--- src/rtl/multicycle_ctrl.sv ---
// Multi-cycle MIPS control FSM: sequences fetch, decode, execute, memory and
// write-back over a shared datapath and a single ready-handshaked memory port.
module multicycle_ctrl #(
   parameter int MEM_WAIT_EN = 1
) (
   input  logic       clk,
   input  logic       rst,
   input  logic [5:0] op,
   input  logic [5:0] funct,
   input  logic       zero,
   input  logic       mem_ready,
   output logic       pc_write,
   output logic       ir_write,
   output logic [1:0] ext_op,
   output logic       alu_src_a,
   output logic [1:0] alu_src_b,
   output logic [2:0] alu_op,
   output logic [1:0] pc_src,
   output logic       mem_read,
   output logic       mem_write,
   output logic       reg_write,
   output logic       reg_dst,
   output logic       mem_to_reg,
   output logic       instr_done,
   output logic       illegal
);

   typedef enum logic [2:0] {
      S_IF  = 3'd0,
      S_ID  = 3'd1,
      S_EXE = 3'd2,
      S_MEM = 3'd3,
      S_WB  = 3'd4
   } state_t;

   localparam logic [5:0] OP_R   = 6'h00;
   localparam logic [5:0] OP_ORI = 6'h0D;
   localparam logic [5:0] OP_LUI = 6'h0F;
   localparam logic [5:0] OP_LW  = 6'h23;
   localparam logic [5:0] OP_SW  = 6'h2B;
   localparam logic [5:0] OP_BEQ = 6'h04;
   localparam logic [5:0] OP_J   = 6'h02;

   localparam logic [2:0] ALU_ADD  = 3'b000;
   localparam logic [2:0] ALU_SUB  = 3'b001;
   localparam logic [2:0] ALU_AND  = 3'b010;
   localparam logic [2:0] ALU_OR   = 3'b011;
   localparam logic [2:0] ALU_SLT  = 3'b100;
   localparam logic [2:0] ALU_PASS = 3'b101;

   localparam logic [1:0] EXT_ZERO = 2'b00;
   localparam logic [1:0] EXT_SIGN = 2'b01;
   localparam logic [1:0] EXT_HIGH = 2'b10;

   // R-type funct field to ALU operation; valid flag is separate
   function automatic logic [2:0] funct_alu(input logic [5:0] f);
      logic [2:0] a;
      case (f)
         6'h21:   a = ALU_ADD;
         6'h23:   a = ALU_SUB;
         6'h24:   a = ALU_AND;
         6'h25:   a = ALU_OR;
         6'h2A:   a = ALU_SLT;
         default: a = ALU_ADD;
      endcase
      return a;
   endfunction

   // True when the opcode/funct pair is a supported instruction
   function automatic logic instr_legal(input logic [5:0] o, input logic [5:0] f);
      logic ok;
      case (o)
         OP_R: begin
            case (f)
               6'h21, 6'h23, 6'h24, 6'h25, 6'h2A: ok = 1'b1;
               default:                           ok = 1'b0;
            endcase
         end
         OP_ORI, OP_LUI, OP_LW, OP_SW, OP_BEQ, OP_J: ok = 1'b1;
         default:                                    ok = 1'b0;
      endcase
      return ok;
   endfunction

   state_t     r_state;
   state_t     w_next;
   logic       w_mem_ready;
   logic       w_pc_write;
   logic       w_ir_write;
   logic [1:0] w_ext_op;
   logic       w_alu_src_a;
   logic [1:0] w_alu_src_b;
   logic [2:0] w_alu_op;
   logic [1:0] w_pc_src;
   logic       w_mem_read;
   logic       w_mem_write;
   logic       w_reg_write;
   logic       w_reg_dst;
   logic       w_mem_to_reg;
   logic       w_instr_done;
   logic       w_illegal;

   // With waiting disabled the memory is modelled as zero-wait
   assign w_mem_ready = (MEM_WAIT_EN != 0) ? mem_ready : 1'b1;

   // State register; reset aborts any instruction and restarts fetch
   always_ff @(posedge clk or posedge rst) begin
      if (rst) begin
         r_state <= S_IF;
      end else begin
         r_state <= w_next;
      end
   end

   // Next-state and per-state control decode
   always_comb begin
      w_next       = S_IF;
      w_pc_write   = 1'b0;
      w_ir_write   = 1'b0;
      w_ext_op     = EXT_ZERO;
      w_alu_src_a  = 1'b0;
      w_alu_src_b  = 2'b00;
      w_alu_op     = ALU_ADD;
      w_pc_src     = 2'b00;
      w_mem_read   = 1'b0;
      w_mem_write  = 1'b0;
      w_reg_write  = 1'b0;
      w_reg_dst    = 1'b0;
      w_mem_to_reg = 1'b0;
      w_instr_done = 1'b0;
      w_illegal    = 1'b0;
      case (r_state)
         S_IF: begin
            w_mem_read  = 1'b1;
            w_alu_src_b = 2'b01;
            w_pc_write  = w_mem_ready;
            w_ir_write  = w_mem_ready;
            w_next      = w_mem_ready ? S_ID : S_IF;
         end
         S_ID: begin
            // ALU precomputes the branch target while decoding
            w_alu_src_b = 2'b11;
            w_ext_op    = EXT_SIGN;
            if (!instr_legal(op, funct)) begin
               w_illegal    = 1'b1;
               w_instr_done = 1'b1;
               w_next       = S_IF;
            end else if (op == OP_J) begin
               w_pc_write   = 1'b1;
               w_pc_src     = 2'b10;
               w_instr_done = 1'b1;
               w_next       = S_IF;
            end else begin
               w_next = S_EXE;
            end
         end
         S_EXE: begin
            case (op)
               OP_R: begin
                  w_alu_src_a = 1'b1;
                  w_alu_op    = funct_alu(funct);
                  w_next      = S_WB;
               end
               OP_ORI: begin
                  w_alu_src_a = 1'b1;
                  w_alu_src_b = 2'b10;
                  w_alu_op    = ALU_OR;
                  w_next      = S_WB;
               end
               OP_LUI: begin
                  w_alu_src_b = 2'b10;
                  w_ext_op    = EXT_HIGH;
                  w_alu_op    = ALU_PASS;
                  w_next      = S_WB;
               end
               OP_LW, OP_SW: begin
                  w_alu_src_a = 1'b1;
                  w_alu_src_b = 2'b10;
                  w_ext_op    = EXT_SIGN;
                  w_next      = S_MEM;
               end
               OP_BEQ: begin
                  w_alu_src_a  = 1'b1;
                  w_alu_op     = ALU_SUB;
                  w_pc_src     = 2'b01;
                  w_pc_write   = zero;
                  w_instr_done = 1'b1;
                  w_next       = S_IF;
               end
               default: begin
                  w_next = S_IF;
               end
            endcase
         end
         S_MEM: begin
            if (op == OP_LW) begin
               w_mem_read = 1'b1;
               w_next     = w_mem_ready ? S_WB : S_MEM;
            end else if (op == OP_SW) begin
               w_mem_write  = 1'b1;
               w_instr_done = w_mem_ready;
               w_next       = w_mem_ready ? S_IF : S_MEM;
            end else begin
               w_next = S_IF;
            end
         end
         S_WB: begin
            w_reg_write  = 1'b1;
            w_instr_done = 1'b1;
            w_reg_dst    = (op == OP_R);
            w_mem_to_reg = (op == OP_LW);
            w_next       = S_IF;
         end
         default: begin
            w_next = S_IF;
         end
      endcase
   end

   // Outputs are held at zero for the whole reset so nothing can be written
   always_comb begin
      if (rst) begin
         pc_write   = 1'b0;
         ir_write   = 1'b0;
         ext_op     = 2'b00;
         alu_src_a  = 1'b0;
         alu_src_b  = 2'b00;
         alu_op     = 3'b000;
         pc_src     = 2'b00;
         mem_read   = 1'b0;
         mem_write  = 1'b0;
         reg_write  = 1'b0;
         reg_dst    = 1'b0;
         mem_to_reg = 1'b0;
         instr_done = 1'b0;
         illegal    = 1'b0;
      end else begin
         pc_write   = w_pc_write;
         ir_write   = w_ir_write;
         ext_op     = w_ext_op;
         alu_src_a  = w_alu_src_a;
         alu_src_b  = w_alu_src_b;
         alu_op     = w_alu_op;
         pc_src     = w_pc_src;
         mem_read   = w_mem_read;
         mem_write  = w_mem_write;
         reg_write  = w_reg_write;
         reg_dst    = w_reg_dst;
         mem_to_reg = w_mem_to_reg;
         instr_done = w_instr_done;
         illegal    = w_illegal;
      end
   end

endmodule

--- config.mk ---
export PLATFORM = asap7
export DESIGN_NAME = multicycle_ctrl
export DESIGN_NICKNAME = d
export VERILOG_FILES = /design/src/rtl/multicycle_ctrl.sv
export SDC_FILE = /design/constraint.sdc
export NUM_CORES = 1
export LEC_CHECK = 0
export BUFFER_PORTS_ARGS = -buffer_cell BUFx3_ASAP7_75t_R
export CAP_MARGIN = 20
export CORE_UTILIZATION = 23
export CORNER = BC
export CTS_CLUSTER_SIZE = 12
export DETAILED_ROUTE_END_ITERATION = 12
export GPL_ROUTABILITY_DRIVEN = 0
export MAX_ROUTING_LAYER = M5
export PLACE_DENSITY = 0.45
export SLEW_MARGIN = 25
export SYNTH_ARGS = -nofsm -noshare
export SYNTH_HDL_FRONTEND = slang
export SYNTH_SLANG_ARGS = --single-unit
--- constraint.sdc ---
# times in ps, capacitances in fF
create_clock -name clk -period 609 [get_ports clk]
set_input_delay 91.35 -clock clk [delete_from_list [all_inputs] [get_ports clk]]
set_output_delay 91.35 -clock clk [all_outputs]
set_load 2 [all_outputs]
==> out/qor.yml, run 1 <==
root_buffer: "BUFx2"
netlist.area_leader.share_pct: 12.5
finalSetupViolations: 0
post_cts.repair.setup_buffers: 0
outcome: "completed"
cp-start-kind: "input pin"
drtPass1Iterations: 1
m3WireLength_um: 134
p_leak_nw: 8.63
path_clk_slew_ps: 7
setup_tns_ps: 0
endpoint_kind: "output pin"
multi_input_area_sq_um: 7.03
register_area_sq_um: 1.14
ys.flop_type: "DFFASRHQNx1"
viasPerCell: 5.85
tightest_slew_ps: 48.7
reg_top3: "r_state (3)"
power_density_mw_per_mm2: 2550
cts_resized: 0
die_area_sq_um: 68.9
max-slew-margin-rel_pct: 84.8
cts.sinks: 3
fp-row-count: 23
path_max_fanout: 9
max_cap_viol_count: 0
routedWlPerCell_um: 1.61
largest_reg_flops: 3
cts_tree: "done"
fin_crit_sh_pct: 58.1
grt_max_degree: 11
ys_ff_latch: 3
hold_start: "r_state[1]$_DFF_PP0_"
irDropWorstVdd_uv: 343
grt_pass1_vias: 952
fin_crit_ps: 354
ys_async_sr_fraction_pct: 100
die_height_um: 8.30
routed_wl_um: 281
die_x_um: 8.30
hold_ws_ps: 71.3
synth_largest_area_cell: "DFFASRHQNx1"
slew_viol_final: 0
crit_arrival_ps: 263
io_pins: 35
timing.rr.start: "r_state[1]$_DFF_PP0_"
startpoint: "op[1]"
grt_first_pass_wirelength_um: 423
hold_class: "reg -> reg"
synth.distinct_cells: 25
required_ps: 518
rsz0062_at_grt: "false"
final_antenna_net_count: 0
yosys_warnings: 1
drive_gt1_share_pct: 45.7
layout_common_cells: "34 x BUFx3, 16 x INVx1, 10 x AND3x1"
portBuffers: 34
drt_iter0_drc: 0
grt-ovfl-total: 0
total_power_mw: 0.0347
ys_seq_area_share_pct: 12.5
mostFrequentLayoutCell: "BUFx3"
worstSetupPathType: "in -> out"
placed_area_sq_um: 13.3
regMostFlops: "r_state"
hpwl_um: 233
synth_area_leaders: "DFFASRHQNx1 12%, AND3x1 9.6%, AND2x2 8.6%"
nets: 146
ctsHtreeMaxLevel: 1
core_sq_um: 38.9
wl_m4_um: 15
fmaxAchievable_mhz: 2820
start_util_pct: 23.5
clk_latency_ps: 25
cts_buffers: 3
hold_viol: 0
area_growth_pct: 49.0
track_usage_pct: 6.37
finClkSkew_ps: 1.10
n_antenna_cell: 0
remaining_drc_errors: 0
fillers: 237
syn_inst: 91
hold_buffers: 0
avgSynthCellArea_sq_um: 0.100
synth_area_sq_um: 9.13
cts_buffer_depth: 2
wl_m2_um: 117
vias: 1024
finalInstanceArea_sq_um: 13.6
cell families after synthesis:
logic type,share of synthesized area (%)
flip-flops,12.5
other,0.479
XOR/XNOR,3.51
AND/OR/NAND/NOR,53.0
buffers and inverters,10.1
AO/OA/AOI/OAI,20.4
stage by stage:
| stage | std cells | setup WS (ps) | util, % |
|---|---|---|---|
| final | 175 | 255 | 35.0 |
| after global routing | 175 | 253 | 35.0 |
| after CTS | 175 | 256 | 35.0 |
| after floorplan | 93 | 272 | - |
| after global placement | 171 | 257 | 34.2 |
| after detailed placement | 171 | 256 | 34.2 |
critical path, cell delays in order:
cell and delay (ps):
BUFx3 16, OR5x1 42, OR4x2 36, AO31x2 18
AND3x2 13, OR5x1 28, BUFx3 15
path summary, 6_finish.rpt:
path,cells after the start,slack [ps],endpoint
min,2,71,r_state[1]$_DFF_PP0_
max in group asynchronous,2,524,r_state[1]$_DFF_PP0_
max reg2reg,4,464,r_state[2]$_DFF_PP0_
max,7,255,instr_done
min in group asynchronous,2,73,r_state[0]$_DFF_PP0_
min reg2reg,2,71,r_state[1]$_DFF_PP0_
cells in the mapped netlist, types with 3 or more instances:
cell type    number
AO21x1            6
AND4x1            4
DFFASRHQNx1       3
NAND2x1           3
OR4x1             5
AND3x1           10
INVx1            16
AND5x1            4
NOR2x1            6
OA21x2            4
OR3x1             5
AND2x2            9
final cells by class:
class	instances	share of cell area (%)
well taps	46	9.86
clock buffers	4	2.14
flip-flops and latches	3	8.36
multi-input cells	69	51.7
inverters	16	5.14
tie cells	3	0.965
repair buffers	34	21.9
power breakdown:
part	switching, mW	internal (mW)
logic	0.00837	0.00845
clock network	0.00390	0.00856
registers	0.000453	0.00496
routing by layer:
metal	share of wire, %	vias up	track usage (%)
M7	0	-	-
M6	0	0	-
M5	4.6	0	1.47
M4	5.3	20	1.59
M3	48	48	10.2
M2	42	553	10.4
M1	-	403	-
(Power assumes the default switching activity.)
==> run 2: changes to the inputs <==
ABC_AREA = 1   (was default)
PLACE_DENSITY = 0.43   (was 0.45)
clock period = 310 ps   (was 609 ps; I/O delays follow)
==> run 2 against run 1 <==
Net effect: routed wire length is 2.1% higher; critical path type is now reg -> out; via count up 6.6%; synthesized area rose by 56%; register-to-register slack got worse by 310 ps; count of clock-buffer cells in the layout unchanged; critical path depth is the same; die area increased by 42%.
==> out/qor.yml, run 2 <==
worstSetupPathType: "reg -> out"
n_antenna_cell: 0
outcome: "completed"
final_core_utilization_pct: 31.4
drtPass1Iterations: 2
grt_first_pass_wirelength_um: 488
hpwl_um: 274
start_util_pct: 24.1
avgSynthCellArea_sq_um: 0.106
routedWlPerCell_um: 1.27
p_sw_mw: 0.0344
tightest_slew_ps: 59.2
path_clk_slew_ps: 7
path_max_fanout: 5
finalInstanceArea_sq_um: 18.6
timing.rr.start: "r_state[0]$_DFF_PP0_"
p_seq_share_pct: 14.5
power_frac_clock_pct: 31.2
netlist.area_leader.share_pct: 13.5
layout_common_cells: "34 x BUFx3, 22 x NOR2x1, 22 x NAND2x1"
r2r-end: "r_state[2]$_DFF_PP0_"
crit_arrival_ps: 204
synth_largest_area_cell: "NAND2x1"
area_growth_pct: 30.2
die_x_um: 9.88
startpoint: "r_state[1]$_DFF_PP0_"
setup_tns_ps: 0
ys.flop_type: "DFFASRHQNx1"
synth_area_sq_um: 14.3
vias: 1092
irDropWorstVdd_uv: 689
die_height_um: 9.88
cts_buffer_depth: 2
post_cts.repair.setup_buffers: 0
ff2ff_path_depth: 5
synth_area_leaders: "NAND2x1 13%, NOR2x1 13%, OAI21x1 8.2%"
cts_tree: "done"
fp-row-count: 28
rrSetupSlack_ps: 157
intPower_mw: 0.0436
rsz0062_at_grt: "false"
max-slew-margin-rel_pct: 81.5
endpoint_kind: "output pin"
synthTopCellsByCount: "22 x NAND2x1, 22 x NOR2x1, 19 x INVx1"
routed_wl_um: 287
drive_gt1_share_pct: 38.8
ys_async_sr_fraction_pct: 100
largest_reg_flops: 3
cp-start-kind: "flip-flop"
max_cap_viol_count: 0
power_density_mw_per_mm2: 4200
syn_inst: 135
hold_buffers: 0
mostFrequentLayoutCell: "BUFx3"
clk_latency_ps: 25
drt_iter0_drc: 6
required_ps: 264
portBuffers: 34
grt-ovfl-total: 0
cts_buffers: 3
ys_ff_latch: 3
final_antenna_net_count: 0
io_pins: 35
cts.sinks: 3
fillers: 306
root_buffer: "BUFx2"
p_leak_nw: 11.3
hold_ws_ps: 30.1
reg_top3: "r_state (3)"
regMostFlops: "r_state"
finClkSkew_ps: 0.707
slew_viol_final: 0
ys_seq_area_share_pct: 7.97
track_usage_pct: 4.97
finalWorstSetupSlack_ps: 59.6
pre_cts_ws_ps: 86.5
viasPerCell: 4.83
finalSetupViolations: 0
yosys_warnings: 1
ctsHtreeMaxLevel: 1
nets: 187
cts_resized: 0
synth.distinct_cells: 25
swShare_pct: 44.1
fin_crit_sh_pct: 80.8
fin_crit_ps: 250
hold_viol: 0
fmaxAchievable_mhz: 3990
grt_pass1_vias: 1123
die_area_sq_um: 97.6
remaining_drc_errors: 0
power_frac_comb_pct: 54.3
grt_max_degree: 9
core_sq_um: 59.2
hold_class: "in -> async"
placed_area_sq_um: 18.3
run 2: cell families (layout without fill, tap and decap cells):
logic type      Yosys count  count (layout)  synth area share (%)
flops                     3               3                  7.97
buf+inv                  28              61                  12.4
compound gates           24              24                  19.1
other cells               1               3                 0.306
simple gates             79              79                  60.3
run 2: worst max-delay path, stage by stage (launching register included):
cell and delay, ps:
DFFASRHQNx1 59, NAND2x1 29, NOR3x1 24, NAND2x2 20, OAI21x1 12, NOR2x1 10, OAI21x1 9, BUFx3 15
run 2: power groups by stage:
| stage | logic, mW | clock network, mW | registers, mW |
|---|---|---|---|
| floorplan | 0.0327 | 0 | 0.0104 |
| global placement | 0.0426 | 0 | 0.0114 |
| detailed placement | 0.0428 | 0 | 0.0114 |
| CTS | 0.0429 | 0.0245 | 0.0113 |
| global route | 0.0443 | 0.0260 | 0.0114 |
| finish | 0.0424 | 0.0244 | 0.0113 |
run 2: worst max-delay path by stage:
stage | endpoint | cells past startpoint
floorplan | instr_done | 6
global placement | instr_done | 7
detailed placement | instr_done | 7
CTS | instr_done | 7
global route | instr_done | 7
finish | instr_done | 7
run 2: layout make-up:
type	count	area, sq um	share of cell area, %
inverter	23	1.09	5.88
timing repair buffer	34	2.97	16.0
tie	3	0.131	0.706
tap	56	1.63	8.78
sequential	3	1.14	6.12
clock buffer	4	0.292	1.57
multi-input combinational	103	11.3	60.9
run 2: stage by stage:
| step | power [mW] | instances |
|---|---|---|
| after floorplan | 0.0431 | 137 |
| after global placement | 0.0541 | 222 |
| after detailed placement | 0.0542 | 222 |
| after CTS | 0.0786 | 226 |
| after global routing | 0.0817 | 226 |
| final | 0.0781 | 226 |
run 2: layer usage:
layer | vias to the layer above | routed length [um] | track usage [%]
M3 | 38 | 132 | 7.33
M6 | 0 | 0 | -
M7 | - | 0 | -
M1 | 485 | - | -
M5 | 0 | 19 | 2.02
M2 | 546 | 126 | 8.63
M4 | 23 | 9 | 0.620
==> run 3: changes to the inputs <==
ABC_AREA = 0   (was 1)
PLACE_DENSITY = 0.45   (was 0.43)
clock period = 240 ps   (was 310 ps; I/O delays follow)
==> run 3 against run 2 <==
Net effect: first-iteration DRC count grew 67%; combinational power is 6.6% higher; sequential cell count stayed put.
==> out/qor.yml, run 3 (synthesis results as in run 1) <==
outcome: "completed"
routed_wl_um: 263
finClkSkew_ps: 0.816
path_clk_slew_ps: 7
drt_iter0_drc: 10
drive_gt1_share_pct: 48.5
power_density_mw_per_mm2: 6400
final_antenna_net_count: 0
cts_buffer_depth: 2
finalInstanceArea_sq_um: 14.2
io_pins: 35
root_buffer: "BUFx2"
viasPerCell: 5.59
vias: 1018
crit_arrival_ps: 197
grt_pass1_vias: 968
nets: 153
fp-row-count: 23
portBuffers: 34
p_leak_nw: 9.26
fin_crit_sh_pct: 97.2
clk_latency_ps: 25
max_cap_viol_count: 0
cts_tree: "done"
area_growth_pct: 55.8
multi_input_area_sq_um: 7.03
core_sq_um: 38.9
start_util_pct: 23.5
hpwl_um: 233
cts.sinks: 3
cts_resized: 0
drtPass1Iterations: 4
grt-ovfl-total: 0
wl_m4_um: 20
register_area_sq_um: 1.14
cts_buffers: 3
placed_area_sq_um: 13.9
grt_first_pass_wirelength_um: 421
path_max_fanout: 6
endpoint_kind: "output pin"
hold_class: "in -> async"
hold_viol: 0
irDropWorstVdd_uv: 1360
remaining_drc_errors: 0
layout_common_cells: "41 x BUFx3, 16 x INVx1, 10 x AND3x1"
mostFrequentLayoutCell: "BUFx3"
die_area_sq_um: 68.9
die_x_um: 8.30
regMostFlops: "r_state"
fmaxAchievable_mhz: 4290
setup_tns_ps: 0
cp-start-kind: "input pin"
track_usage_pct: 6.33
rsz0062_at_grt: "false"
slew_viol_final: 0
ctsHtreeMaxLevel: 1
required_ps: 204
die_height_um: 8.30
max-slew-margin-rel_pct: 86.2
n_antenna_cell: 0
post_cts.repair.setup_buffers: 0
wl_m2_um: 103
worstSetupPathType: "in -> out"
fin_crit_ps: 233
hold_buffers: 0
reg_top3: "r_state (3)"
finalSetupViolations: 0
tightest_slew_ps: 44.1
routedWlPerCell_um: 1.45
largest_reg_flops: 3
m3WireLength_um: 126
fillers: 230
grt_max_degree: 10
[run 3: per-stage QoR]
stage                     setup slack, ps  hold slack [ps]  instances  util, %  power [mW]
after CTS                            6.52             23.4        182     36.5      0.0915
after floorplan                      14.2             33.4         93        -      0.0394
final                                6.71             23.1        182     36.5      0.0909
after global routing                 2.38             22.9        182     36.5      0.0951
after global placement               7.60             53.2        178     35.8      0.0593
after detailed placement             6.60             53.0        178     35.8      0.0594
[run 3: final timing paths]
kind                                       from              endpoint  slack (ps)  cells after the start
hold / removal                              rst  r_state[0]$_DFF_PP0_          23                      3
hold reg to reg            r_state[1]$_DFF_PP0_  r_state[1]$_DFF_PP0_          70                      2
setup / recovery                          op[1]            instr_done           7                      7
setup reg to reg           r_state[1]$_DFF_PP0_  r_state[2]$_DFF_PP0_          97                      4
max in group asynchronous                   rst  r_state[1]$_DFF_PP0_         205                      3
min in group clk                      mem_ready  r_state[0]$_DFF_PP0_          42                      3
[run 3: worst max-delay path, cell delays in order]
cell    delay (ps)
BUFx3           14
OR5x1           36
OR4x2           35
AO31x2          18
AND3x2          13
OR5x1           28
BUFx3           15
[run 3: layout make-up]
class,instances,share of cell area [%]
Clock buffer,4,2.05
Timing Repair Buffer,41,25.2
Tap cell,46,9.44
Inverter,16,4.92
Multi-Input combinational cell,69,49.4
Tie cell,3,0.923
Sequential cell,3,8.00
[run 3: where the power goes]
| part | internal, mW | switching, mW |
|---|---|---|
| sequential | 0.0126 | 0.00117 |
| combinational | 0.0236 | 0.0216 |
| clock | 0.0217 | 0.0103 |
[run 3: layer usage]
metal | vias to the layer above | part of all wire [%] | global-route usage, %
M4 | 17 | 7.6 | 2.01
M3 | 57 | 48 | 10.2
M2 | 527 | 39 | 10.2
M7 | - | 0 | -
M6 | 0 | 0 | -
M1 | 417 | - | -
M5 | 0 | 4.6 | 0.961
